**src/rtl/stopwatch_ctrl.sv**
```systemverilog
// Stopwatch sequencer: button synchronisers, RUN/PAUSE/LAP/IDLE FSM, 1 s prescaler, lap display.
// Define STOPWATCH_DEBOUNCE_EN to add a per-button stable-level filter of DEB_CYCLES clocks.
module stopwatch_ctrl #(
    parameter int TICK_DIV   = 50_000_000,
    parameter int DEB_CYCLES = 1_000_000
) (
    input  logic       clk,
    input  logic       rst,
    input  logic       i_btn_ss,
    input  logic       i_btn_lap,
    input  logic [3:0] i_us,
    input  logic [2:0] i_zs,
    output logic       o_cnt_start,
    output logic       o_cnt_stop,
    output logic       o_cnt_clr,
    output logic [3:0] o_disp_us,
    output logic [2:0] o_disp_zs,
    output logic [1:0] o_state,
    output logic       o_min_pulse
);
    localparam int            PW         = (TICK_DIV > 1) ? $clog2(TICK_DIV) : 1;
    localparam logic [PW-1:0] PRESC_LAST = PW'(TICK_DIV - 1);

    typedef enum logic [1:0] {
        S_IDLE  = 2'd0,
        S_RUN   = 2'd1,
        S_PAUSE = 2'd2,
        S_LAP   = 2'd3
    } state_t;

    state_t        r_state, w_state_nxt;
    logic [1:0]    r_sync1, r_sync2, r_lvl_d;
    logic [1:0]    w_lvl, w_ev;
    logic          w_ss_ev, w_lap_ev;
    logic [PW-1:0] r_presc;
    logic          w_running, w_tick_nxt, w_clr_nxt, w_lap_latch;
    logic [3:0]    r_lap_us;
    logic [2:0]    r_lap_zs;

    // Bit 0 carries start/stop, bit 1 carries lap.
    always_ff @(posedge clk or posedge rst) begin
        if (rst) begin
            r_sync1 <= '0;
            r_sync2 <= '0;
            r_lvl_d <= '0;
        end else begin
            r_sync1 <= {i_btn_lap, i_btn_ss};
            r_sync2 <= r_sync1;
            r_lvl_d <= w_lvl;
        end
    end

`ifdef STOPWATCH_DEBOUNCE_EN
    localparam int DW = (DEB_CYCLES > 1) ? $clog2(DEB_CYCLES) : 1;
    logic [DW-1:0] r_deb_cnt [2];
    logic [1:0]    r_filt;

    always_ff @(posedge clk or posedge rst) begin
        if (rst) begin
            r_filt <= '0;
            for (int i = 0; i < 2; i++) r_deb_cnt[i] <= '0;
        end else begin
            for (int i = 0; i < 2; i++) begin
                if (r_sync2[i] == r_filt[i]) begin
                    r_deb_cnt[i] <= '0;
                end else if (r_deb_cnt[i] == DW'(DEB_CYCLES - 1)) begin
                    r_filt[i]    <= r_sync2[i];
                    r_deb_cnt[i] <= '0;
                end else begin
                    r_deb_cnt[i] <= r_deb_cnt[i] + 1'b1;
                end
            end
        end
    end
    assign w_lvl = r_filt;
`else
    assign w_lvl = r_sync2;
`endif

    assign w_ev     = w_lvl & ~r_lvl_d;
    assign w_ss_ev  = w_ev[0];
    assign w_lap_ev = w_ev[1];

    always_ff @(posedge clk or posedge rst) begin
        if (rst) r_state <= S_IDLE;
        else     r_state <= w_state_nxt;
    end

    // Start/stop always takes priority over a simultaneous lap event.
    always_comb begin
        w_state_nxt = r_state;
        case (r_state)
            S_IDLE:  if (w_ss_ev) w_state_nxt = S_RUN;
            S_RUN:   if (w_ss_ev) w_state_nxt = S_PAUSE; else if (w_lap_ev) w_state_nxt = S_LAP;
            S_LAP:   if (w_ss_ev) w_state_nxt = S_PAUSE; else if (w_lap_ev) w_state_nxt = S_RUN;
            S_PAUSE: if (w_ss_ev) w_state_nxt = S_RUN;   else if (w_lap_ev) w_state_nxt = S_IDLE;
            default: w_state_nxt = S_IDLE;
        endcase
    end

    always_comb begin
        w_running   = (r_state == S_RUN) || (r_state == S_LAP);
        w_tick_nxt  = w_running && (r_presc == PRESC_LAST);
        w_clr_nxt   = (r_state == S_PAUSE) && !w_ss_ev && w_lap_ev;
        w_lap_latch = (r_state == S_RUN) && !w_ss_ev && w_lap_ev;
    end

    // Prescaler holds in PAUSE so the fractional second survives a pause.
    always_ff @(posedge clk or posedge rst) begin
        if (rst) begin
            r_presc     <= '0;
            o_cnt_start <= 1'b0;
            o_cnt_stop  <= 1'b1;
            o_cnt_clr   <= 1'b0;
            o_min_pulse <= 1'b0;
            r_lap_us    <= '0;
            r_lap_zs    <= '0;
            o_disp_us   <= '0;
            o_disp_zs   <= '0;
        end else begin
            if (r_state == S_IDLE || w_state_nxt == S_IDLE)
                r_presc <= '0;
            else if (w_running)
                r_presc <= (r_presc == PRESC_LAST) ? '0 : r_presc + 1'b1;
            o_cnt_start <= w_tick_nxt;
            o_cnt_stop  <= !w_tick_nxt;
            o_cnt_clr   <= w_clr_nxt;
            o_min_pulse <= w_tick_nxt && (i_us == 4'd9) && (i_zs == 3'd5);
            if (w_lap_latch) begin
                r_lap_us <= i_us;
                r_lap_zs <= i_zs;
            end
            if (r_state == S_LAP) begin
                o_disp_us <= r_lap_us;
                o_disp_zs <= r_lap_zs;
            end else begin
                o_disp_us <= i_us;
                o_disp_zs <= i_zs;
            end
        end
    end

    assign o_state = r_state;

endmodule
```
**config.mk**
```make
export PLATFORM = asap7
export DESIGN_NAME = stopwatch_ctrl
export DESIGN_NICKNAME = d
export VERILOG_FILES = /design/src/rtl/stopwatch_ctrl.sv
export SDC_FILE = /design/constraint.sdc
export NUM_CORES = 1
export LEC_CHECK = 0
export BUFFER_PORTS_ARGS = -buffer_cell BUFx2_ASAP7_75t_R
export CORE_AREA = 1.5 1.5 12.2 12.4
export CORNER = WC
export CTS_CLUSTER_SIZE = 14
export DETAILED_ROUTE_END_ITERATION = 6
export DIE_AREA = 0 0 13.7 13.9
export PLACE_DENSITY_LB_ADDON = 0.15
export RECOVER_POWER = 100
export SKIP_LAST_GASP = 1
export SYNTH_ARGS = -nofsm -noshare
export SYNTH_HDL_FRONTEND = slang
export SYNTH_SLANG_ARGS = --single-unit
```
**constraint.sdc**
```tcl
# times in ps, capacitances in fF
create_clock -name clk -period 850 [get_ports clk]
set_clock_uncertainty 5 [all_clocks]
set_input_delay 42.5 -clock clk [delete_from_list [all_inputs] [get_ports clk]]
set_output_delay 42.5 -clock clk [all_outputs]
set_load 2 [all_outputs]
```
==> flow_summary.toml, run 1 <==
[status]
status = "complete, but fails checks"
failed_checks = "max-slew violations"

[clock_tree]
h-tree-depth = 2
cts_inserted_buffers = 5
tritoncts = "built"
clk_pin_slew_ps = 44
numClockSinks = 52
clk_latency_ps = 86
cts_buffer_depth = 2
cts_setup_buffers = 0
clockRootBuffer = "BUFx4"

[placed_design]
dp_cells = 405
dp_hpwl_microns = 492
routabilityCongestion = 0.508
port_buffers = 23

[logic_synthesis]
synth.area.top_cells = "DFFASRHQNx1 51%, INVx1 5.1%, OA21x2 5.0%"
syn_area_per_cell_sq_um = 0.148
ys_types = 33
synth_ff_type = "DFFASRHQNx1"
synthArstFlopShare_pct = 100
yosys_register_bits = 52
synth_top_area_share_pct = 50.8
synthesis.area_sq_um = 38.8
synth_seq_area_share_pct = 50.8
yosys_warnings = 1
yosysTopAreaCell = "DFFASRHQNx1"
syn_inst = 263

[setup_path]
crit_type = "flop to flop"
crit_chain = "OR5x1, OR3x1, OR4x1, OA211x2, AO21x1"
reg2reg_depth = 5
crit_slowest_cell = "DFFASRHQNx1"
worstPathRequired_ps = 927
crit_arrival_ps = 586
r2r-start = "r_presc[4]"
cp_max_fo = 11
reg2reg_to = "r_presc[24]"
r2r_slack_ps = 341
worstSetupStartpointType = "flop"
max_stage_delay_ps = 137
endpoint_kind = "flop"

[die]
fp.dieArea_sq_um = 190
ios = 24
num_rows = 39
die_x_microns = 13.7
die_y_microns = 13.9
placeableCoreArea_sq_um = 112
start_util_pct = 34.6

[min_path]
hold_path_depth = 4
hold_path_end = "o_min_pulse"
min_from = "i_zs[1]"
hp-class = "primary input to flop"

[route]
drtAntennaViolNets = 0
drtPass1Iterations = 4
num_vias = 2652
drt_iter0_drc = 47
routed_wl_microns = 682
vias_per_cell = 6.21
drc = 0
routedWlPerCell_microns = 1.60

[final_layout]
syn2layout_area_growth_pct = 17.5
diodes = 0
nets = 359
layout-drive-gt1-share_pct = 26.4
stdcell_count = 427

[timing]
post-route-min-period_ps = 509
finalCritPeriodShare_pct = 59.9
rsz0062_at_grt = "no"
finalSetupViolCount = 0
setup_tns_ps = 0
worst_pin_slew_ps = 404
slew_headroom_pct = -26.2
max_freq_ghz = 1.96
slew_viol_final = 31
hold_viol_final = 0

[power]
powerDensity_nw_per_um2 = 3270
p_leak_uw = 0.398
ir_worst_vdd_mv = 1.48

[grt]
grt_max_degree = 31
first_global_vias = 2319
grt.overflow.total = 0
busiest_layer = "M2"
track_usage_pct = 4.45
gr-usage-m4_pct = 1.30
use_m2_pct = 10.7
grt_pass1_wl_mm = 1.13
grtUsagem3_pct = 8.27

[flow_run]
drv_cap = 0
-- cell type report --
type	count	area (sq um)
inverter	46	2.06
timing repair buffer	38	2.77
clock buffer	6	0.583
tie	52	2.27
fill	605	66.4
multi-input combinational	153	15.7
tap	78	2.27
clock inverter	2	0.190
sequential	52	19.7
-- report_power, final --
| group | total [uW] | switching [uW] | internal [uW] |
|---|---|---|---|
| sequential | 67.9 | 10.8 | 57.0 |
| combinational | 52.6 | 27.0 | 25.3 |
| clock | 28.8 | 18.4 | 10.4 |
| total | 149 | 56.1 | 92.8 |
-- sequential cells by signal, indices dropped and copies added, names as in the netlist --
register / cells
o_disp_zs: 3
o_cnt_stop: 1
o_cnt_clr: 1
r_sync1: 2
o_min_pulse: 1
r_lap_zs: 3
r_presc: 26
r_lap_us: 4
o_cnt_start: 1
r_sync2: 2
o_disp_us: 4
r_lvl_d: 2
o_state: 2
-- metal layers --
layer / wire [microns] / vias to the layer above
M1: - / 1006
M2: 310 / 1521
M3: 317 / 105
M4: 32 / 20
M5: 21 / 0
M6: 0 / 0
M7: 0 / -
-- how the worst max path moves through the flow --
| stage | start | end | slack [ps] |
|---|---|---|---|
| after global placement | r_presc[20] | o_min_pulse | 351 |
| after detailed placement | r_presc[4] | r_presc[24] | 349 |
| after global routing | r_presc[4] | r_presc[24] | 329 |
| after floorplan | r_presc[20] | o_min_pulse | 380 |
| final | r_presc[4] | r_presc[24] | 341 |
| after CTS | r_presc[4] | r_presc[24] | 343 |
-- stage by stage --
stage	instance area, sq um	total power, uW	util [%]	setup WS (ps)	hold WS [ps]
after floorplan	41.0	113	-	380	18.6
after global placement	44.0	121	39.3	351	44.4
after detailed placement	44.0	122	39.3	349	44.5
after CTS	45.8	151	40.9	343	6.60
after global routing	45.6	156	40.7	329	3.33
final	45.6	149	40.7	341	7.66
-- critical path, delay by kind of cell (launching register included) --
family | cells | cell delay [ps]
simple gates | 3 | 274
flops | 1 | 137
compound gates | 2 | 89
-- kinds of logic after synthesis --
kind of cell,share of synthesized area [%]
simple gates,22.2
flops,50.8
buf+inv,8.11
xor+xnor,2.48
compound gates,16.3
other cells,0.113
-- cells in the mapped netlist, types with 2 or more instances --
library cell,number
AND2x2,12
AO32x1,2
OA21x2,19
NAND2x1,19
AND3x1,9
AO21x1,20
AOI211x1,3
OA211x2,3
OR2x2,3
OAI21x1,5
DFFASRHQNx1,52
OR5x1,8
AND4x1,2
XNOR2x2,5
OR3x1,14
INVx1,45
OR4x1,14
BUFx3,2
BUFx2,5
BUFx6f,3
NOR2x1,4
AOI21x1,3
-- repair_timing --
item                      CTS  global route
gates resized for setup     0             0
hold endpoints to repair   45             0
hold buffers               14             0
-- layout by cell type (no fill, tap or decap), types with 3 or more instances in the layout --
master | synthesis | routed
AND2x2 | 12 | 12
AND3x1 | 9 | 9
AO21x1 | 20 | 20
AOI211x1 | 3 | 3
AOI21x1 | 3 | 3
BUFx2 | 5 | 39
BUFx4 | 0 | 5
DFFASRHQNx1 | 52 | 52
INVx1 | 45 | 45
NAND2x1 | 19 | 19
NOR2x1 | 4 | 4
OA211x2 | 3 | 3
OA21x2 | 19 | 19
OAI21x1 | 5 | 5
OR2x2 | 3 | 3
OR3x1 | 14 | 14
OR4x1 | 14 | 14
OR5x1 | 8 | 8
TIEHIx1 | 1 | 52
XNOR2x2 | 5 | 5
Note: power is estimated with default switching activity, not from simulation.
==> inputs of run 2 (changes only) <==
ABC_AREA = 1   (was unset)
CORE_AREA = 1.5 1.5 13.1 13.3   (was 1.5 1.5 12.2 12.4)
DIE_AREA = 0 0 14.6 14.8   (was 0 0 13.7 13.9)
clock period = 482 ps   (was 850 ps; I/O delays follow)
==> flow_summary.toml, run 2 <==
[logic_synthesis]
yosys_register_bits = 52
ys_types = 30
synthesis.area_sq_um = 45.8
synthAdderAreaFrac_pct = 0
synth.area.top_cells = "DFFASRHQNx1 43%, NOR2x1 12%, NAND2x1 11%"
yosysMostFrequentCell = "NOR2x1"
syn_area_per_cell_sq_um = 0.135
synth_compound_area_share_pct = 11.6
synthArstFlopShare_pct = 100
yosys_warnings = 1
synth_xor_area_share_pct = 2.45
synth_comb_area_leader = "simple AND/OR/NAND/NOR gates"
yosys-top-cells-count = "62 x NOR2x1, 56 x NAND2x1, 52 x DFFASRHQNx1"
yosysTopAreaCell = "DFFASRHQNx1"
synth_simple_gate_area_share_pct = 35.3
synth_ff_type = "DFFASRHQNx1"
syn_inst = 340
synth_seq_area_share_pct = 43.1
synth_top_area_share_pct = 43.1

[grt]
grtUsagem3_pct = 11.0
busiest_layer = "M2"
use_m2_pct = 12.0
grt_pass1_wl_mm = 1.47
grt.overflow.total = 0
grt_max_degree = 33
first_global_vias = 2961
track_usage_pct = 5.40
gr-usage-m4_pct = 1.98

[die]
fp.dieArea_sq_um = 216
num_rows = 43
start_util_pct = 34.1
die_x_microns = 14.6
placeableCoreArea_sq_um = 134
die_y_microns = 14.8
ios = 24

[route]
vias_per_cell = 5.79
routedWlPerCell_microns = 1.66
drtAntennaViolNets = 0
num_vias = 3096
drc = 0
drt_iter0_drc = 72
routed_wl_microns = 889
drtPass1Iterations = 3

[final_layout]
multi_input_area_sq_um = 22.5
fin_area_sq_um = 54.8
layout-drive-gt1-share_pct = 24.1
top_regs = "r_presc: 26 flops, o_disp_us: 4 flops, r_lap_us: 4 flops"
top_register = "r_presc"
diodes = 0
fill_cells = 724
nets = 459
syn2layout_area_growth_pct = 19.6
final_cell_mix = "62 x NOR2x1, 62 x BUFx2, 58 x NAND2x1"
regArea_sq_um = 19.7
largest_register_ffs = 26

[placed_design]
routabilityCongestion = 0.522
port_buffers = 23
dp_hpwl_microns = 690
dpl_cell_area_sq_um = 52.2

[timing]
rsz0062_at_grt = "no"
slew_headroom_pct = 12.1
worst_pin_slew_ps = 281
setup_tns_ps = 0
max_freq_ghz = 2.21
finalCritPeriodShare_pct = 93.9
whs_ps = 10.7
post-route-min-period_ps = 452
slew_viol_final = 0
hold_viol_final = 0
finalSetupViolCount = 0

[setup_path]
crit_slowest_cell = "DFFASRHQNx1"
r2r-start = "r_sync2[0]"
worstPathRequired_ps = 536
max_stage_delay_ps = 105
crit_type = "flop to flop"
critPathMostFrequentCell = "INVx4"
worst-path-stages = 8
worstSetupStartpointType = "flop"
startpoint = "r_sync2[0]"
crit_chain = "INVx4, NAND2x1, INVx3, OAI21x1, INVx4, NOR3x1, XOR2x2, NOR2x2"
critPathBufInv = 3
cp_max_fo = 9
reg2reg_depth = 8
endpoint_kind = "flop"
crit_arrival_ps = 507
crit_family = "flip-flops"

[flow_run]
drv_cap = 0

[clock_tree]
tritoncts = "built"
cts_resized = 0
clk_pin_slew_ps = 47
clk_latency_ps = 89
h-tree-depth = 2
numClockSinks = 52
cts_buffer_depth = 2
cts_setup_buffers = 0
clockRootBuffer = "BUFx4"
cts_inserted_buffers = 5

[min_path]
hp-class = "primary input to flop"
hold_path_depth = 4
min_from = "i_zs[2]"

[power]
ir_worst_vdd_mv = 2.26
powerDensity_nw_per_um2 = 5000
p_leak_uw = 0.511

[status]
status = "completed"
run 2: per-layer routing:
layer | vias up | wire length, microns
M1 | 1221 | -
M2 | 1781 | 380
M3 | 82 | 442
M4 | 12 | 51
M5 | 0 | 15
M6 | 0 | 0
M7 | - | 0
run 2: layout make-up:
cell class	count	share of cell area [%]
multi-input combinational	226	41.1
sequential	52	36.0
timing repair buffer	62	8.25
tap	86	4.58
inverter	49	4.34
tie	52	4.15
clock buffer	6	1.30
clock inverter	2	0.293
run 2: where the power goes:
| part | switching, uW | internal (uW) | total [uW] |
|---|---|---|---|
| Combinational | 63.3 | 40.6 | 104 |
| Clock | 33.3 | 23.1 | 56.4 |
| Sequential | 13.6 | 99.5 | 113 |
run 2: logic make-up after synthesis:
| kind of cell | count (synthesis) |
|---|---|
| compound gates | 49 |
| xor+xnor | 7 |
| buf+inv | 61 |
| flops | 52 |
| other cells | 1 |
| simple gates | 170 |
run 2: worst reg2reg max path, delay by kind of cell, from the launching register on:
| kind | cells | stage delay, ps |
|---|---|---|
| flops | 1 | 105 |
| simple gates | 3 | 92 |
| buf+inv | 3 | 92 |
| compound gates | 1 | 77 |
| xor+xnor | 1 | 51 |
run 2: worst paths after layout:
path,to,slack [ps]
setup / recovery,r_presc[15],30
hold / removal,o_disp_zs[2],11
setup reg to reg,r_presc[15],30
hold reg to reg,r_sync2[1],62
max in group asynchronous,r_lap_us[1],192
min in group asynchronous,r_lvl_d[0],48
run 2: per-stage QoR:
step / utilization [%] / setup slack [ps] / total power [uW] / instances
2_1_floorplan: - / 74.1 / 200 / 391
3_3_place_gp: 38.9 / 49.8 / 219 / 501
3_5_place_dp: 38.9 / 41.3 / 219 / 501
4_1_cts: 41.0 / 38.2 / 278 / 535
5_1_grt: 40.8 / 11.5 / 287 / 535
6_report: 40.8 / 29.5 / 274 / 535
run 2: repair_timing:
item                                    in CTS  in global routing
hold endpoints to repair                    37                  0
hold buffers                                26                  0
endpoints found under the setup margin       0                  0
==> inputs of run 3 (changes only) <==
==> constraint.sdc (replaced) <==
# times in ps, capacitances in fF
create_clock -name clk -period 482 [get_ports clk]
set_clock_uncertainty 5 [all_clocks]
set_input_delay 48.2 -clock clk [delete_from_list [all_inputs] [get_ports clk]]
set_output_delay 48.2 -clock clk [all_outputs]
set_load 2 [all_outputs]
==> flow_summary.toml, run 3 (synthesized netlist as in run 2, its figures left out) <==
[final_layout]
fin_area_sq_um = 53.8
fill_cells = 729
final_cell_mix = "62 x NOR2x1, 57 x NAND2x1, 52 x DFFASRHQNx1, 52 x TIEHIx1, 50 x BUFx2"
regArea_sq_um = 19.7
largest_register_ffs = 26
top_regs = "r_presc: 26 flops, o_disp_us: 4 flops, r_lap_us: 4 flops"
layout-drive-gt1-share_pct = 22.0
multi_input_area_sq_um = 22.6
syn2layout_area_growth_pct = 17.6
top_register = "r_presc"
nets = 447
utilization_pct = 40.1
diodes = 0
final_common_cell = "NOR2x1"

[placed_design]
routabilityCongestion = 0.519
dp_hpwl_microns = 697
port_buffers = 23
dpl_cell_area_sq_um = 52.2

[setup_path]
worstSetupStartpointType = "flop"
endpoint_kind = "flop"
reg2reg_depth = 7
r2r-start = "r_presc[1]"
crit_type = "flop to flop"
cp_max_fo = 5
crit_arrival_ps = 504
reg2reg_to = "r_presc[16]"
r2r_slack_ps = 35
worstPathRequired_ps = 539

[grt]
grt_max_degree = 33
grt_pass1_wl_mm = 1.46
grt.overflow.total = 0
first_global_vias = 2922
track_usage_pct = 5.38

[die]
die_x_microns = 14.6
die_y_microns = 14.8
placeableCoreArea_sq_um = 134
start_util_pct = 34.1
ios = 24
num_rows = 43
fp.dieArea_sq_um = 216

[route]
drt_iter0_drc = 64
routed_wl_microns = 889
drtPass1Iterations = 2
vias_per_cell = 5.86
drc = 0
drtAntennaViolNets = 0
routedWlPerCell_microns = 1.70
num_vias = 3067

[clock_tree]
numClockSinks = 52
cts_resized = 0
h-tree-depth = 2
cts_buffer_depth = 2
cts_inserted_buffers = 5
tritoncts = "built"
clk_latency_ps = 88
clockRootBuffer = "BUFx4"
clk_pin_slew_ps = 46

[timing]
finalCritPeriodShare_pct = 92.8
slew_headroom_pct = 7.83
slew_viol_final = 0
setup_tns_ps = 0
max_freq_ghz = 2.24
hold_viol_final = 0
worst_pin_slew_ps = 295
post-route-min-period_ps = 447
rsz0062_at_grt = "no"
finalSetupViolCount = 0

[power]
p_leak_uw = 0.497
ir_worst_vdd_mv = 2.14
powerDensity_nw_per_um2 = 4980

[min_path]
hold_path_depth = 3
min_from = "i_us[2]"
hold_path_end = "o_disp_us[2]"
hp-class = "primary input to flop"

[flow_run]
drv_cap = 0

[status]
status = "completed"
run 3: cell types whose count changed in the layout (fill, tap and decap cells not counted), sizes merged:
cell  previous run  this run
BUF             68        55
INV             51        52
run 3: where the power goes:
group | leakage, uW | switching [uW] | internal [uW]
Clock | 0.0128 | 34.8 | 17.7
Combinational | 0.373 | 62.3 | 39.7
Sequential | 0.112 | 13.6 | 99.4
run 3: through the flow:
stage / hold WS (ps) / cells / total power [uW] / worst slack [ps]
floorplan: 24.3 / 391 / 200 / 74.1
global placement: 49.9 / 501 / 219 / 49.9
detailed placement: 50.1 / 501 / 219 / 40.5
CTS: 2.61 / 523 / 273 / 37.5
global route: 1.83 / 523 / 282 / 14.9
finish: 8.67 / 523 / 268 / 34.8
run 3: layer usage:
| metal | up-vias | wire length [microns] | GRT usage, % |
|---|---|---|---|
| M4 | 12 | 46 | 1.80 |
| M7 | - | 0 | 0 |
| M3 | 98 | 456 | 11.2 |
| M5 | 0 | 13 | 1.24 |
| M6 | 0 | 0 | 0 |
| M2 | 1760 | 372 | 11.9 |
| M1 | 1197 | - | - |
run 3: area by class of cell:
class	instances	area share, %
well taps	86	4.66
clock buffers	5	0.948
clock inverters	3	0.515
flip-flops and latches	52	36.6
repair buffers	50	6.77
multi-input cells	226	41.9
tie cells	52	4.23
inverters	49	4.36
run 3: what timing repair did:
item / in CTS / in global routing
endpoints found under the hold margin: 36 / 0
hold buffers: 14 / 0
setup buffers: 0 / 0
run 3: worst max-delay path by stage:
stage,endpoint,cells after the start,from,slack (ps)
after floorplan,r_presc[16],7,r_presc[1],74
after global placement,r_presc[16],7,r_presc[1],50
after detailed placement,r_presc[24],8,r_presc[1],41
after CTS,r_presc[24],8,r_presc[1],37
after global routing,r_presc[15],8,r_sync2[0],15
final,r_presc[16],7,r_presc[1],35
run 3: critical path: stages, from the launching register on:
cell and delay [ps]:
DFFASRHQNx1 123, NOR2x2 41, NAND2x1 50, NOR2x2 45
NAND2x1 44, NOR2x1 42, OR3x1 52, NAND2x1 18
